`src/rtl/pe_pkg.sv`:
```
// Shared constants and types for the per-PE weight-memory address path.
package pe_pkg;

  localparam int IDX_W      = 12;
  localparam int MEM_ADDR_W = 14;
  localparam int DATA_W     = 16;
  localparam int HASH_SHIFT = 5;

  typedef enum logic {
    MODE_DENSE = 1'b0,
    MODE_HASH  = 1'b1
  } addr_mode_e;

  // Bank-select width never collapses to zero, even with a single bank.
  function automatic int bank_w(input int nb);
    return (nb > 1) ? $clog2(nb) : 1;
  endfunction

endpackage

```
`src/rtl/w_addr_hash.sv`:
```
// Combinational final address computation (dense or pseudo-hash) and split
// into bank select plus bank-local address.
module w_addr_hash
  import pe_pkg::*;
#(
  parameter int                ADDR_W  = MEM_ADDR_W,
  parameter int                NB      = 2,
  parameter logic [ADDR_W-1:0] SEED    = 'h5A5,
  localparam int               LOG2_NB = $clog2(NB),
  localparam int               BANK_W  = bank_w(NB)
) (
  input  addr_mode_e                  mode,
  input  logic [ADDR_W-1:0]           prod,
  input  logic [ADDR_W-1:0]           lin,
  input  logic [ADDR_W-1:0]           mask,
  input  logic [ADDR_W-1:0]           offset,
  output logic [BANK_W-1:0]           bank,
  output logic [ADDR_W-LOG2_NB-1:0]   bank_addr
);

  logic [ADDR_W-1:0] hashed;
  logic [ADDR_W-1:0] addr;

  always_comb begin
    hashed = (lin ^ (lin >> HASH_SHIFT) ^ SEED) & mask;
    addr   = offset + ((mode == MODE_HASH) ? hashed : prod);
  end

  // Low address bits interleave consecutive words across banks.
  if (LOG2_NB == 0) begin : g_single_bank
    assign bank      = '0;
    assign bank_addr = addr;
  end else begin : g_multi_bank
    assign bank      = addr[LOG2_NB-1:0];
    assign bank_addr = addr[ADDR_W-1:LOG2_NB];
  end

endmodule

```
`src/rtl/w_addr_gen.sv`:
```
// Two-stage weight-SRAM read address generator: S1 computes the index products,
// MEM tracks the token whose SRAM read data is on the bank Q outputs.
module w_addr_gen
  import pe_pkg::addr_mode_e, pe_pkg::MODE_DENSE, pe_pkg::MODE_HASH, pe_pkg::bank_w;
#(
  parameter int                    PE_IDX_W   = 6,
  parameter int                    ACT_ADDR_W = 6,
  parameter int                    IDX_W      = pe_pkg::IDX_W,
  parameter int                    MEM_ADDR_W = pe_pkg::MEM_ADDR_W,
  parameter int                    DATA_W     = pe_pkg::DATA_W,
  parameter int                    NUM_BANKS  = 2,
  parameter logic [MEM_ADDR_W-1:0] HASH_SEED  = 'h5A5,
  localparam int                   LOG2_NB    = $clog2(NUM_BANKS),
  localparam int                   BANK_W     = bank_w(NUM_BANKS),
  localparam int                   LADDR_W    = MEM_ADDR_W - LOG2_NB
) (
  input  logic                  clk,
  input  logic                  rst_n,
  input  logic [PE_IDX_W-1:0]   pe_idx,
  input  logic                  cfg_hash,
  input  logic [MEM_ADDR_W-1:0] cfg_bucket_mask,
  input  logic                  in_valid,
  output logic                  in_ready,
  input  logic [IDX_W-1:0]      in_act_idx,
  input  logic [ACT_ADDR_W-1:0] out_act_addr,
  input  logic [IDX_W-1:0]      col_dim,
  input  logic [MEM_ADDR_W-1:0] w_mem_offset,
  input  logic [DATA_W-1:0]     in_act_value,
  output logic                  out_valid,
  input  logic                  out_ready,
  output logic [DATA_W-1:0]     out_act_value,
  output logic [ACT_ADDR_W-1:0] out_act_addr_mem,
  output logic [BANK_W-1:0]     out_bank,
  output logic [NUM_BANKS-1:0]  w_mem_cen,
  output logic                  w_mem_wen,
  output logic [LADDR_W-1:0]    w_mem_addr,
  output logic [15:0]           rd_cnt,
  output logic                  busy
);

  // S1 (calc) stage
  logic                  s1_valid_q,  s1_valid_d;
  logic [MEM_ADDR_W-1:0] s1_prod_q,   s1_prod_d;
  logic [MEM_ADDR_W-1:0] s1_lin_q,    s1_lin_d;
  addr_mode_e            s1_mode_q,   s1_mode_d;
  logic [MEM_ADDR_W-1:0] s1_mask_q,   s1_mask_d;
  logic [MEM_ADDR_W-1:0] s1_offset_q, s1_offset_d;
  logic [DATA_W-1:0]     s1_value_q,  s1_value_d;
  logic [ACT_ADDR_W-1:0] s1_oaddr_q,  s1_oaddr_d;

  // MEM stage
  logic                  mem_valid_q, mem_valid_d;
  logic [DATA_W-1:0]     mem_value_q, mem_value_d;
  logic [ACT_ADDR_W-1:0] mem_oaddr_q, mem_oaddr_d;
  logic [BANK_W-1:0]     mem_bank_q,  mem_bank_d;

  logic [LADDR_W-1:0]    addr_hold_q, addr_hold_d;
  logic [15:0]           rd_cnt_q,    rd_cnt_d;

  logic                  advance;
  logic                  accept;
  logic [BANK_W-1:0]     issue_bank;
  logic [LADDR_W-1:0]    issue_addr;

  w_addr_hash #(
    .ADDR_W (MEM_ADDR_W),
    .NB     (NUM_BANKS),
    .SEED   (HASH_SEED)
  ) u_hash (
    .mode      (s1_mode_q),
    .prod      (s1_prod_q),
    .lin       (s1_lin_q),
    .mask      (s1_mask_q),
    .offset    (s1_offset_q),
    .bank      (issue_bank),
    .bank_addr (issue_addr)
  );

  always_comb begin
    // NOTE: every variable gets a default first so no path leaves it unassigned (no latches).
    advance  = s1_valid_q && (!mem_valid_q || out_ready);
    in_ready = !s1_valid_q || advance;
    accept   = in_valid && in_ready;

    s1_valid_d  = s1_valid_q;
    s1_prod_d   = s1_prod_q;
    s1_lin_d    = s1_lin_q;
    s1_mode_d   = s1_mode_q;
    s1_mask_d   = s1_mask_q;
    s1_offset_d = s1_offset_q;
    s1_value_d  = s1_value_q;
    s1_oaddr_d  = s1_oaddr_q;
    if (accept) begin
      s1_valid_d  = 1'b1;
      s1_prod_d   = MEM_ADDR_W'(out_act_addr) * MEM_ADDR_W'(col_dim)
                  + MEM_ADDR_W'(in_act_idx);
      s1_lin_d    = MEM_ADDR_W'({out_act_addr, pe_idx}) * MEM_ADDR_W'(col_dim)
                  + MEM_ADDR_W'(in_act_idx);
      s1_mode_d   = cfg_hash ? MODE_HASH : MODE_DENSE;
      s1_mask_d   = cfg_bucket_mask;
      s1_offset_d = w_mem_offset;
      s1_value_d  = in_act_value;
      s1_oaddr_d  = out_act_addr;
    end else if (advance) begin
      s1_valid_d  = 1'b0;
    end

    mem_valid_d = mem_valid_q;
    mem_value_d = mem_value_q;
    mem_oaddr_d = mem_oaddr_q;
    mem_bank_d  = mem_bank_q;
    if (advance) begin
      mem_valid_d = 1'b1;
      mem_value_d = s1_value_q;
      mem_oaddr_d = s1_oaddr_q;
      mem_bank_d  = issue_bank;
    end else if (out_ready) begin
      mem_valid_d = 1'b0;
    end

    // The bank-local address is shared and parks on the last issued read.
    addr_hold_d = advance ? issue_addr : addr_hold_q;
    rd_cnt_d    = (advance && rd_cnt_q != 16'hFFFF) ? rd_cnt_q + 16'd1 : rd_cnt_q;

    w_mem_cen = '1;
    if (advance) w_mem_cen[issue_bank] = 1'b0;
  end

  // NOTE: sequential state uses non-blocking assignments so all flops update together.
  always_ff @(posedge clk or negedge rst_n) begin
    if (!rst_n) begin
      s1_valid_q  <= 1'b0;
      s1_prod_q   <= '0;
      s1_lin_q    <= '0;
      s1_mode_q   <= MODE_DENSE;
      s1_mask_q   <= '0;
      s1_offset_q <= '0;
      s1_value_q  <= '0;
      s1_oaddr_q  <= '0;
      mem_valid_q <= 1'b0;
      mem_value_q <= '0;
      mem_oaddr_q <= '0;
      mem_bank_q  <= '0;
      addr_hold_q <= '0;
      rd_cnt_q    <= '0;
    end else begin
      s1_valid_q  <= s1_valid_d;
      s1_prod_q   <= s1_prod_d;
      s1_lin_q    <= s1_lin_d;
      s1_mode_q   <= s1_mode_d;
      s1_mask_q   <= s1_mask_d;
      s1_offset_q <= s1_offset_d;
      s1_value_q  <= s1_value_d;
      s1_oaddr_q  <= s1_oaddr_d;
      mem_valid_q <= mem_valid_d;
      mem_value_q <= mem_value_d;
      mem_oaddr_q <= mem_oaddr_d;
      mem_bank_q  <= mem_bank_d;
      addr_hold_q <= addr_hold_d;
      rd_cnt_q    <= rd_cnt_d;
    end
  end

  assign w_mem_addr       = addr_hold_d;
  assign w_mem_wen        = 1'b1;
  assign out_valid        = mem_valid_q;
  assign out_act_value    = mem_value_q;
  assign out_act_addr_mem = mem_oaddr_q;
  assign out_bank         = mem_bank_q;
  assign rd_cnt           = rd_cnt_q;
  assign busy             = s1_valid_q | mem_valid_q;

endmodule
```
`config.mk`:
```
export PLATFORM = ihp-sg13g2
export DESIGN_NAME = w_addr_gen
export DESIGN_NICKNAME = d
export VERILOG_FILES = /design/src/rtl/pe_pkg.sv /design/src/rtl/w_addr_hash.sv /design/src/rtl/w_addr_gen.sv
export SDC_FILE = /design/constraint.sdc
export NUM_CORES = 1
export LEC_CHECK = 0
export CORE_MARGIN = 20
export CORE_UTILIZATION = 40
export CTS_CLUSTER_DIAMETER = 100
export DETAILED_ROUTE_END_ITERATION = 16
export DONT_BUFFER_PORTS = 1
export GPL_TIMING_DRIVEN = 0
export PLACE_DENSITY = 0.6
export SKIP_LAST_GASP = 1
export SYNTH_ARGS = -nofsm -noshare
export SYNTH_HDL_FRONTEND = slang
export SYNTH_SLANG_ARGS = --single-unit
```
`constraint.sdc`:
```
create_clock -name clk -period 3.7 [get_ports clk]
set_input_delay 0.74 -clock clk [delete_from_list [all_inputs] [get_ports clk]]
set_output_delay 0.74 -clock clk [all_outputs]
set_load 0.01 [all_outputs]
```
== After elaboration in Yosys (flattened, before gate mapping) ==
Cells that the tools add are included.

* Input port bits: 85
* Logic and storage cells: 48
* Output and inout port bits: 58
* Register bits: 133

* Add/sub/neg operators: 4
* Magnitude comparators: 2
* Bitwise logic cells: 5
* Muxes and demuxes: 10
* Reduce and logical (&&, ||, !) cells: 10
* $mul: 2
* Eq/ne operators: 1

{| class="wikitable"
|+ Operators by type and width
! cell !! number
|-
| $add 14x12->14 || 2
|-
| $add 16x1->16 const B || 1
|-
| $ne 16x16->1 const B || 1
|-
| $add 14x14->14 || 1
|-
| $and 14x14->14 || 1
|-
| $mul 12x12->14 || 1
|-
| $mul 6x12->14 || 1
|-
| $mux 14 || 1
|-
| $xor 14x9->14 || 1
|-
| $mux 13 || 1
|-
| $mux 1 || 6
|-
| $not 6->6 || 1
|-
| $logic_and 1x1->1 || 4
|-
| $reduce_bool 2->1 || 2
|-
| $logic_not 1->1 || 2
|-
| $logic_or 1x1->1 || 2
|-
| $lt 1x2->1 const B || 1
|-
| $mux 2 || 1
|-
| $not 2->2 || 1
|-
| $demux 1 s1 || 1
|-
| $ge 1x1->1 const B || 1
|-
| $or 1x1->1 || 1
|}

== Depth between registers and ports, before layout ==
Gate-level depths: netlist (run 1).

* Depth in word-level cells: 11
* Depth in mapped cells: 24
* Gate-level depth less buffers: 17

== Hierarchy ==
From an unflattened synthesis (run 1), not the netlist that was laid out.

* Cells, all modules: 1,771
* Area, all modules: 23,544.1 sq um

{| class="wikitable"
|+ Modules (own cells, without submodules)
! module !! area each (sq um) !! cells each !! seq. area each (sq um) !! instances
|-
| w_addr_gen || 21,612.0 || 1,582 || 6,515.5 || 1
|-
| w_addr_hash || 1,932.0 || 189 || 0.0 || 1
|}

== Worst setup path before layout (run 1) ==
No wires, ideal clock.

* Path kind: in2reg
* Start point: input port out_act_addr[1]
* End point: register s1_prod_q[11]
* Path slack: 309 ps
* Arrival time: 3,262 ps
* Path buffers: 7
* Stages: 24
* Library setup time: 128 ps
* Required time: 3,572 ps
* Path through: buf_2 > nand2_1 > xor2_1 > buf_2 > xnor2_1 > buf_1 > mux2_1 > buf_2 > xnor2_1 > xnor2_1 > o21ai_1 > buf_4 > nand3_1 > a221oi_1 > nor2_2 > buf_8 > o21ai_1 > a221oi_1 > buf_4 > or2_1 > nand4_1 > nand4_1 > xor2_1 > o21ai_1

* Word-level cells in the longest chain between the ends: 2

{| class="wikitable"
|+ Ends and longest elaborated chain
! element !! RTL line !! RTL
|-
| from (decl) || w_addr_gen.sv:25 || <nowiki>input logic [ACT_ADDR_W-1:0] out_act_addr,</nowiki>
|-
| $mul 6x12->14 || w_addr_gen.sv:95 || <nowiki>s1_prod_d = MEM_ADDR_W'(out_act_addr) * MEM_ADDR_W'(col_dim)</nowiki>
|-
| $add 14x12->14 || w_addr_gen.sv:96 || <nowiki>+ MEM_ADDR_W'(in_act_idx);</nowiki>
|-
| to (signal assigned) || w_addr_gen.sv:148 || <nowiki>s1_prod_q <= s1_prod_d;</nowiki>
|-
| to (decl) || w_addr_gen.sv:43 || <nowiki>logic [MEM_ADDR_W-1:0] s1_prod_q, s1_prod_d;</nowiki>
|}

Every way passes these cells.
A chain may end at the register's enable or synchronous reset.

== Worst setup path in the final report (run 1) ==
* Start point: input port col_dim[1]
* End point: register s1_prod_q[12]

* Word-level cells in the longest chain between the ends: 2

{| class="wikitable"
|+ Ends and longest elaborated chain
! element !! RTL line !! RTL
|-
| from (decl) || w_addr_gen.sv:26 || <nowiki>input logic [IDX_W-1:0] col_dim,</nowiki>
|-
| $mul 6x12->14 || w_addr_gen.sv:95 ||
|-
| $add 14x12->14 || w_addr_gen.sv:96 ||
|}

Every way passes these cells.

==> run_results.csv, run 1 <==
group,metric,value,unit
status,status,"complete, but fails checks",
status,violations,"max-fanout violations",
logic_synthesis,synth.cell_area,23200,um2
global_routing,grt_pass1_vias,11576,
logic_synthesis,ys_warn_count,1,
final_layout,final_common_cell,"nand2_1",
sta,slew_violations,0,
sta,fin_ws,0.183,ns
critical_path,required,3.93,ns
global_routing,antenna_found_initial,0,
pwr,ir_drop,13.6,mV
route,drt-initial-drc-count,754,
sta,fin_crit,3.52,ns
clock_tree,numCtsBuffers,49,
sta,max_clock_freq,0.284,GHz
die,rows,62,
critical_path,r2r_setup_slack,1.11,ns
final_layout,antenna_cells,0,
route,antenna_left,0,
logic_synthesis,syn_area_per_cell,13.4,um2
route,via_per_inst,6.25,
clock_tree,cts_tree,"built",
sta,setup-tns-final,0,ns
placement,portBuffers,0,
job,drv_cap,0,
sta,hold_viol_final,0,
die,io_pins,143,
final_layout,drive_above_1_share,10.1,%
logic_synthesis,synth.distinct_cells,33,
sta,setup_viol,0,
die,initial_core_util,41.1,%
clock_tree,cts_sinks,133,
placement,routabilityCongestion,0.485,
logic_synthesis,syn-num-nets,1813,
clock_tree,postCtsHoldBufs,0,
sta,min_period_over_period,95.0,%
clock_tree,ctsLongestPathBuffers,3,
global_routing,grt_overflow,0,
final_layout,syn_to_final_growth,11.7,%
sta,drv_fanout,1,
critical_path,worst-path-max-fanout,8,
sta,slew_headroom,84.7,%
critical_path,path_class,"primary input to flop",
critical_path,critPathLaunchType,"primary input",
die,die_w,281,um
logic_synthesis,ys_ff_latch,133,
clock_tree,clk_latency,0.36,ns
logic_synthesis,yosysSeqAreaShare,28.1,%
route,vias,11906,
clock_tree,htree_levels,5,
route,wl,54100,um
sta,tightest_slew,0.383,ns
sta,skew,0.00502,ns
final_layout,final_cell_mix,"nand2_1, xnor2_1, buf_1",
global_routing,track_usage,8.83,%
pwr,leakage,2050,nW
placement,dp_slack,-0.822,ns
placement,hpwl,44200,um
die,coreArea,56400,um2
global_routing,grt_max_degree,134,
logic_synthesis,ys.flop_type,"dfrbpq_1",
route,routedWlPerCell,28.4,um
min_path,hold_path_class,"flop to flop",
die,fp.dieArea,78800,um2
route,drc,0,
pwr,power_density,291,nW/um2
final_layout,layout.cells.non_filler,1905,
final_layout,fin_nets,1987,
critical_path,cp-end-kind,"flop",
clock_tree,cts-root-buf,"buf_8",
logic_synthesis,synthCells,1728,
die,die_h,281,um
clock_tree,clk_pin_slew_worst_paths,0.03,ns
placement,dp_cells,1799,
route,firstDrtPassIters,5,
die,taps,0,
critical_path,critPathArrivalTime,3.75,ns
global_routing,grt_pass1_wl,80200,um
per-stage QoR:
step	hold slack [ns]	power [W]	utilization, %	instance area [um2]
5_1_grt	0.300	0.00798	45.9	25900
3_3_place_gp	0.275	0.00548	41.1	23200
3_5_place_dp	0.279	0.00558	42.0	23700
4_1_cts	0.286	0.00745	45.1	25400
6_report	0.285	0.00752	45.9	25900
2_1_floorplan	0.262	0.00496	-	23200
flip-flops by register name (all words and copies together), names as in the netlist:
register and cells:
addr_hold_q 13, out_act_addr_mem 6, out_act_value 16, out_bank 1
out_valid 1, rd_cnt 16, s1_lin_q 14, s1_mask_q 14
s1_mode_q 1, s1_oaddr_q 6, s1_offset_q 14, s1_prod_q 14
s1_valid_q 1, s1_value_q 16
where the power goes:
part / internal, W / switching, W / total (W)
Combinational: 0.00141 / 0.00168 / 0.00309
Clock: 0.00128 / 0.000511 / 0.00180
Sequential: 0.00246 / 0.000181 / 0.00264
critical path: stages:
cell and delay [ns]:
buf_8 0.06, buf_8 0.07, buf_4 0.11, buf_8 0.09, buf_4 0.11, buf_2 0.11
buf_8 0.10, nor2_1 0.05, o21ai_1 0.11, nand4_1 0.17, buf_2 0.13, xnor2_1 0.11
buf_1 0.10, or2_1 0.12, a22oi_1 0.09, buf_2 0.12, or2_1 0.09, nand3b_1 0.14
a21oi_1 0.11, o21ai_1 0.08, a221oi_1 0.20, buf_4 0.16, buf_1 0.08, nor2_1 0.03
o21ai_1 0.16, nand2_1 0.11, xnor2_1 0.11, o21ai_1 0.08
layout make-up:
class | instances | area (um2)
buffer | 170 | 1630
clock buffer | 49 | 1500
clock inverter | 5 | 27.2
fill | 3446 | 30500
inverter | 46 | 252
multi-input combinational | 1376 | 14900
sequential | 133 | 6520
tie | 1 | 7.26
timing repair buffer | 125 | 1070
logic make-up (layout without fill, tap and decap cells):
kind of cell    after synthesis  after routing  share of synthesized area [%]
flops                       133            133                           28.1
other cells                   1              1                         0.0313
mux                          86             86                           6.73
simple gates                641            641                           23.0
xor+xnor                    312            312                           19.5
buf+inv                     218            395                           8.03
compound gates              337            337                           14.5
synthesized netlist by cell type (all sizes together), types with 6 or more instances:
cell      n  area (um2)
a21o     33         419
a21oi    77         715
a221oi   20         290
a22oi    34         369
and2     44         399
and3      9         114
and4      6        87.1
buf     172        1610
dfrbpq  133        6520
inv      46         250
mux2     86        1560
nand2   259        1900
nand2b   40         363
nand3    47         426
nand3b    9         114
nand4    27         294
nor2    119         867
nor2b    16         145
nor3     21         205
o21ai   173        1570
or2      36         327
xnor2   238        3450
xor2     74        1070
per-layer routing:
metal   global-route usage (%)  vias up  routed length (um)
Metal4                  0.0550        4                2190
Metal2                    21.7     5421               27500
Metal1                       -     6161                   -
Metal5                       0        -                  21
Metal3                    14.3      320               24400
repair_timing:
| item | 4_1_cts | 5_1_grt |
|---|---|---|
| endpoints found under the hold margin | 0 | 0 |
| gates resized for setup | 19 | 67 |
| pin swaps | 12 | 51 |
| setup endpoints to repair | 10 | 11 |
| setup buffers | 16 | 38 |
final timing paths:
path / startpoint / end / depth (start not counted)
worst max-delay path: col_dim[1] / s1_prod_q[12]$_DFFE_PN0P_ / 28
worst min-delay path: s1_prod_q[7]$_DFFE_PN0P_ / s1_prod_q[7]$_DFFE_PN0P_ / 2
worst max register to register: s1_lin_q[5]$_DFFE_PN0P_ / addr_hold_q[9]$_DFF_PN0_ / 21
worst min register to register: s1_prod_q[7]$_DFFE_PN0P_ / s1_prod_q[7]$_DFFE_PN0P_ / 2
max in group asynchronous: rst_n / s1_offset_q[13]$_DFFE_PN0P_ / 0
min in group asynchronous: rst_n / out_act_value[8]$_DFFE_PN0P_ / 0
Note: power is estimated with default switching activity, not from simulation.
==> run 2, diff against run 1 <==
--- a/config.mk
+++ b/config.mk
@@ -5,13 +5,13 @@
 export SDC_FILE = /design/constraint.sdc
 export NUM_CORES = 1
 export LEC_CHECK = 0
+export BUFFER_PORTS_ARGS = -buffer_cell sg13g2_buf_2
 export CORE_MARGIN = 20
 export CORE_UTILIZATION = 40
 export CTS_CLUSTER_DIAMETER = 100
 export DETAILED_ROUTE_END_ITERATION = 16
-export DONT_BUFFER_PORTS = 1
 export GPL_TIMING_DRIVEN = 0
-export PLACE_DENSITY = 0.6
+export PLACE_DENSITY = 0.62
 export SKIP_LAST_GASP = 1
 export SYNTH_ARGS = -nofsm -noshare
 export SYNTH_HDL_FRONTEND = slang
==> run 2 against run 1 <==
  * The flow still finishes with violations (max-fanout violations)
  * Final cell count is 7.4% higher
  * Worst setup slack worse by 0.021 ns
  * Wire length is 3.7% higher
  * Die area stayed put
  * Clock skew is 0.0051 ns higher
  * Clock power hardly changed
  * Power is 2.7% higher
  * First-iteration DRC count is 0.66% higher
  * Hold slack worse by 0.0011 ns
  * Core utilization is 2.2 points higher
  * Sequential cell count stayed put
  * Non-clock buffer count is 141 higher
==> run_results.csv, run 2 (synthesized netlist as in run 1, its figures left out) <==
group,metric,value,unit
status,status,"complete, but fails checks",
status,violations,"max-fanout violations",
route,antenna_left,0,
final_layout,antenna_cells,0,
global_routing,grt_pass1_wl,84400,um
die,rows,62,
sta,fin_crit,3.54,ns
sta,min_period_over_period,95.6,%
pwr,ir_drop,6.07,mV
pwr,switchingPower,0.00245,W
pwr,combPwrFrac,42.9,%
clock_tree,cts_tree,"built",
final_layout,drive_above_1_share,14.7,%
die,io_pins,143,
clock_tree,clk_pin_slew_worst_paths,0.02,ns
pwr,pwr-share-clk,23.5,%
die,coreArea,56400,um2
final_layout,final_common_cell,"nand2_1",
critical_path,critPathArrivalTime,3.76,ns
sta,slew_headroom,84.1,%
final_layout,syn_to_final_growth,17.0,%
sta,slew_violations,0,
pwr,p_sw_share,31.8,%
job,drv_cap,0,
clock_tree,postCtsHoldBufs,0,
pwr,p_int,0.00527,W
route,drt-initial-drc-count,759,
critical_path,path_class,"primary input to flop",
final_layout,fin_nets,2128,
placement,portBuffers,109,
route,via_per_inst,6.21,
clock_tree,cts_sinks,133,
global_routing,grt_pass1_vias,12414,
sta,setup-tns-final,0,ns
route,vias,12713,
critical_path,required,3.93,ns
clock_tree,ctsLongestPathBuffers,3,
sta,hold_viol_final,0,
sta,setup_viol,0,
die,die_h,281,um
global_routing,grt_overflow,0,
sta,max_clock_freq,0.283,GHz
pwr,finalPower,0.00773,W
sta,drv_fanout,1,
final_layout,final_cell_mix,"nand2_1, xnor2_1, buf_1",
sta,rsz0062_at_grt,"yes",
clock_tree,cts-root-buf,"buf_8",
critical_path,critPathLaunchType,"primary input",
clock_tree,htree_levels,5,
global_routing,grt_max_degree,17,
route,drc,0,
clock_tree,clk_latency,0.37,ns
die,die_w,281,um
die,initial_core_util,41.1,%
placement,routabilityCongestion,0.483,
route,routedWlPerCell,27.4,um
route,wl,56100,um
clock_tree,numCtsBuffers,49,
critical_path,worst-path-max-fanout,8,
global_routing,antenna_found_initial,0,
route,firstDrtPassIters,5,
critical_path,cp-end-kind,"flop",
pwr,power_density,285,nW/um2
min_path,hold_path_class,"flop to flop",
global_routing,track_usage,9.16,%
die,taps,0,
final_layout,post-route-util,48.1,%
sta,skew,0.0101,ns
placement,hpwl,46200,um
pwr,p_seq_share,33.6,%
die,fp.dieArea,78800,um2
pwr,leakage,1990,nW
sta,tightest_slew,0.399,ns
-- run 2: path summary, 6_finish.rpt --
path	start	slack [ns]	cells past startpoint	endpoint
min reg2reg	s1_prod_q[12]$_DFFE_PN0P_	0.28	2	s1_prod_q[12]$_DFFE_PN0P_
min in group asynchronous	rst_n	0.72	2	s1_mask_q[2]$_DFFE_PN0P_
max reg2reg	s1_lin_q[0]$_DFFE_PN0P_	1.26	20	addr_hold_q[8]$_DFF_PN0_
max	pe_idx[2]	0.16	25	s1_lin_q[13]$_DFFE_PN0P_
min	s1_prod_q[12]$_DFFE_PN0P_	0.28	2	s1_prod_q[12]$_DFFE_PN0P_
max in group asynchronous	rst_n	2.18	5	s1_prod_q[13]$_DFFE_PN0P_
-- run 2: layer usage --
layer | part of all wire, % | track usage [%] | wire (um)
Metal2 | 50 | 22.6 | 28000
Metal3 | 45 | 14.7 | 25300
Metal5 | 0.071 | 0 | 40
Metal4 | 5.0 | 0.149 | 2810
-- run 2: power by group through the flow --
stage                     Clock [W]  Combinational (W)  Sequential [W]
after floorplan                   0            0.00238         0.00258
after global placement            0            0.00301         0.00261
after detailed placement          0            0.00312         0.00261
after CTS                   0.00182            0.00317         0.00260
after global routing        0.00190            0.00367         0.00262
final                       0.00182            0.00331         0.00260
-- run 2: final cells by class --
type	count	area, um2
tie	1	7.26
timing repair buffer	265	2300
buffer	171	1620
inverter	46	252
clock inverter	5	27.2
fill	3413	29200
sequential	133	6520
clock buffer	49	1500
multi-input combinational	1376	14900
-- run 2: critical path, cell delays in order --
cell	delay, ns
buf_4	0.07
buf_2	0.13
buf_4	0.12
buf_2	0.13
buf_4	0.14
buf_4	0.14
nand2_2	0.09
and2_1	0.10
o21ai_1	0.15
xor2_1	0.16
xnor2_1	0.16
xnor2_1	0.14
buf_2	0.13
a21o_1	0.13
a21o_1	0.11
nand3_1	0.09
a221oi_1	0.14
buf_2	0.12
xor2_1	0.09
and2_1	0.10
o21ai_1	0.16
a21oi_1	0.10
o21ai_1	0.12
xnor2_1	0.09
o21ai_1	0.10
-- run 2: metrics by stage --
stage                     area (um2)  hold WS (ns)  worst slack, ns  instances
final                          27100         0.284            0.162       2046
after detailed placement       24800         0.279           -0.833       1930
after global routing           27100         0.293          -0.0528       2046
after floorplan                23200         0.262            0.309       1728
after global placement         24200         0.276           -0.265       1837
after CTS                      26500         0.286          -0.0282       1991
-- run 2: repair_timing --
action                     CTS  global route
setup buffers                8            55
hold endpoints to repair     0             0
pin swaps                    9            56
setup endpoints to repair   10            11
gates cloned                 0             0
gates resized for setup     17            66
==> run 3, diff against run 2 <==
--- a/config.mk
+++ b/config.mk
@@ -6,13 +6,14 @@
 export NUM_CORES = 1
 export LEC_CHECK = 0
 export BUFFER_PORTS_ARGS = -buffer_cell sg13g2_buf_2
+export CAP_MARGIN = 40
 export CORE_MARGIN = 20
 export CORE_UTILIZATION = 40
 export CTS_CLUSTER_DIAMETER = 100
 export DETAILED_ROUTE_END_ITERATION = 16
-export GPL_TIMING_DRIVEN = 0
 export PLACE_DENSITY = 0.62
 export SKIP_LAST_GASP = 1
 export SYNTH_ARGS = -nofsm -noshare
 export SYNTH_HDL_FRONTEND = slang
+export SYNTH_HIERARCHICAL = 1
 export SYNTH_SLANG_ARGS = --single-unit
==> run 3 against run 2 <==
  * The flow still finishes with violations (max-fanout violations)
  * Combinational power is 6.9% higher
  * Via count is 2.3% higher
  * Worst setup slack worse by 0.12 ns
  * Core utilization is 0.73 points higher
  * Critical endpoint is now s1_prod_q[5]$_DFFE_PN0P_
==> run_results.csv, run 3 <==
group,metric,value,unit
route,antenna_left,0,
critical_path,cp-end-kind,"flop",
route,drc,0,
final_layout,antenna_cells,0,
logic_synthesis,syn-num-nets,1856,
critical_path,critPathLaunchType,"primary input",
final_layout,final_cell_mix,"buf_1, nand2_1, xnor2_1",
route,via_per_inst,5.96,
critical_path,worst-path-max-fanout,7,
placement,routabilityCongestion,0.525,
clock_tree,numCtsBuffers,49,
final_layout,drive_above_1_share,11.5,%
sta,slew_violations,0,
sta,slew_headroom,86.4,%
clock_tree,postCtsHoldBufs,0,
pwr,ir_drop,6.58,mV
status,status,"complete, but fails checks",
route,drt-initial-drc-count,714,
global_routing,track_usage,8.44,%
logic_synthesis,ys.flop_type,"dfrbpq_1",
critical_path,critPathArrivalTime,3.89,ns
sta,rsz0062_at_grt,"yes",
logic_synthesis,synth.cell_area,23500,um2
clock_tree,htree_levels,5,
logic_synthesis,netlist_top_cells_area,"dfrbpq_1, xnor2_1, nand2_1",
placement,hpwl,43500,um
critical_path,cp_slowest_stage_delay,0.22,ns
logic_synthesis,yosysSeqAreaShare,27.7,%
sta,drv_fanout,1,
critical_path,cpMostUsedCell,"buf_1",
pwr,switchingPower,0.00259,W
sta,tightest_slew,0.342,ns
sta,fin_crit,3.66,ns
pwr,p_int,0.00538,W
die,die_w,283,um
die,fp.dieArea,79900,um2
logic_synthesis,synth.largest_area_cell,"dfrbpq_1",
critical_path,path_buf_inv,28,
die,io_pins,143,
global_routing,grt_pass1_vias,12614,
route,firstDrtPassIters,4,
critical_path,critical_path.top_delay_family,"buffers and inverters",
critical_path,cp_slowest_cell,"or4_1",
global_routing,antenna_found_initial,0,
min_path,hold_path_class,"flop to flop",
clock_tree,clk_pin_slew_worst_paths,0.02,ns
die,initial_core_util,40.8,%
critical_path,required,3.93,ns
sta,setup_viol,0,
pwr,power_density,283,nW/um2
die,coreArea,57700,um2
sta,max_clock_freq,0.273,GHz
global_routing,grt_pass1_wl,82000,um
logic_synthesis,synth.distinct_cells,35,
job,drv_cap,0,
route,wl,53000,um
placement,place_area,25800,um2
final_layout,final_common_cell,"buf_1",
route,routedWlPerCell,24.3,um
logic_synthesis,ys_ff_latch,133,
status,violations,"max-fanout violations",
clock_tree,clk_latency,0.37,ns
pwr,p_sw_share,32.5,%
route,vias,13002,
placement,dp_cells,2059,
final_layout,fin_nets,2264,
final_layout,final_area,28200,um2
die,rows,63,
die,taps,0,
logic_synthesis,synth_top_area_share,27.7,%
global_routing,grt_max_degree,17,
placement,portBuffers,141,
global_routing,grt_overflow,0,
sta,min_period_over_period,98.9,%
logic_synthesis,syn_area_per_cell,13.3,um2
sta,skew,0.0135,ns
final_layout,layout.cells.non_filler,2182,
sta,hold_viol_final,0,
final_layout,syn_to_final_growth,19.8,%
pwr,p_seq_share,32.8,%
pwr,leakage,2010,nW
pwr,pwr-share-clk,22.8,%
logic_synthesis,synthMostInstantiatedCell,"nand2_1",
logic_synthesis,synthCells,1771,
logic_synthesis,ys_warn_count,4,
critical_path,path_class,"primary input to flop",
clock_tree,cts_tree,"built",
clock_tree,cts-root-buf,"buf_8",
logic_synthesis,ys_top_cells_by_count,"nand2_1, xnor2_1, o21ai_1, dfrbpq_1, buf_1",
clock_tree,ctsLongestPathBuffers,3,
die,die_h,283,um
clock_tree,cts_sinks,133,
pwr,combPwrFrac,44.4,%
## run 3: per-layer routing
layer / wire (um) / GRT usage [%] / part of all wire [%] / vias up
Metal2: 28100 / 21.2 / 53 / 5855
Metal3: 23100 / 13.3 / 43 / 316
Metal4: 1790 / 0.0805 / 3.4 / 3
Metal1: - / - / - / 6828
Metal5: 9 / 0 / 0.017 / -
## run 3: cell type report
cell class,count,area [um2]
Multi-Input combinational cell,1441,15500
Clock inverter,5,27.2
Fill cell,3455,29500
Inverter,48,261
Sequential cell,133,6520
Tie cell,1,7.26
Clock buffer,49,1500
Timing Repair Buffer,505,4380
## run 3: worst register-to-register path, delay by kind of cell (launching register included)
kind,cells,stage delay (ns)
DFF,1,0.25
AOI/OAI and AO/OA,4,0.52
and+or+nand+nor,4,0.69
muxes,1,0.15
buffers and inverters,2,0.32
xor gates and xnor gates,1,0.24
## run 3: through the flow
step	power [W]	hold WS, ns	TNS [ns]	utilization, %	setup slack, ns
2_1_floorplan	0.00515	0.260	0	-	0.00119
3_3_place_gp	0.00592	0.276	-0.155	44.7	-0.136
3_5_place_dp	0.00602	0.276	-0.937	44.7	-0.312
4_1_cts	0.00785	0.283	0	47.4	0.0391
5_1_grt	0.00847	0.295	-0.268	48.9	-0.174
6_report	0.00797	0.283	0	48.9	0.0401
## run 3: path summary, 6_finish.rpt
check,startpoint,to,slack [ns],cells after the start
max,col_dim[3],s1_prod_q[5]$_DFFE_PN0P_,0.04,36
min,s1_prod_q[11]$_DFFE_PN0P_,s1_prod_q[11]$_DFFE_PN0P_,0.28,2
max reg2reg,s1_mode_q$_DFFE_PN0P_,addr_hold_q[12]$_DFF_PN0_,1.38,12
min reg2reg,s1_prod_q[11]$_DFFE_PN0P_,s1_prod_q[11]$_DFFE_PN0P_,0.28,2
max in group asynchronous,rst_n,s1_oaddr_q[3]$_DFFE_PN0P_,2.30,4
min in group asynchronous,rst_n,s1_value_q[10]$_DFFE_PN0P_,0.58,1
## run 3: power by group through the flow
stage                     logic, W  clock network, W  registers [W]
after floorplan            0.00256                 0        0.00259
after global placement     0.00330                 0        0.00263
after detailed placement   0.00338                 0        0.00263
after CTS                  0.00340           0.00182        0.00262
after global routing       0.00393           0.00189        0.00265
final                      0.00354           0.00182        0.00262
## run 3: what timing repair did
item,4_1_cts,5_1_grt
setup buffers,0,69
hold endpoints to repair,0,0
endpoints found under the setup margin,0,5
resized for setup,0,36
## run 3: cell families after synthesis
family | Yosys count | synth area share, %
and+or+nand+nor | 674 | 23.9
other | 1 | 0.0308
buffers and inverters | 196 | 6.62
DFF | 133 | 27.7
muxes | 95 | 7.32
AOI/OAI and AO/OA | 358 | 15.1
xor gates and xnor gates | 314 | 19.4
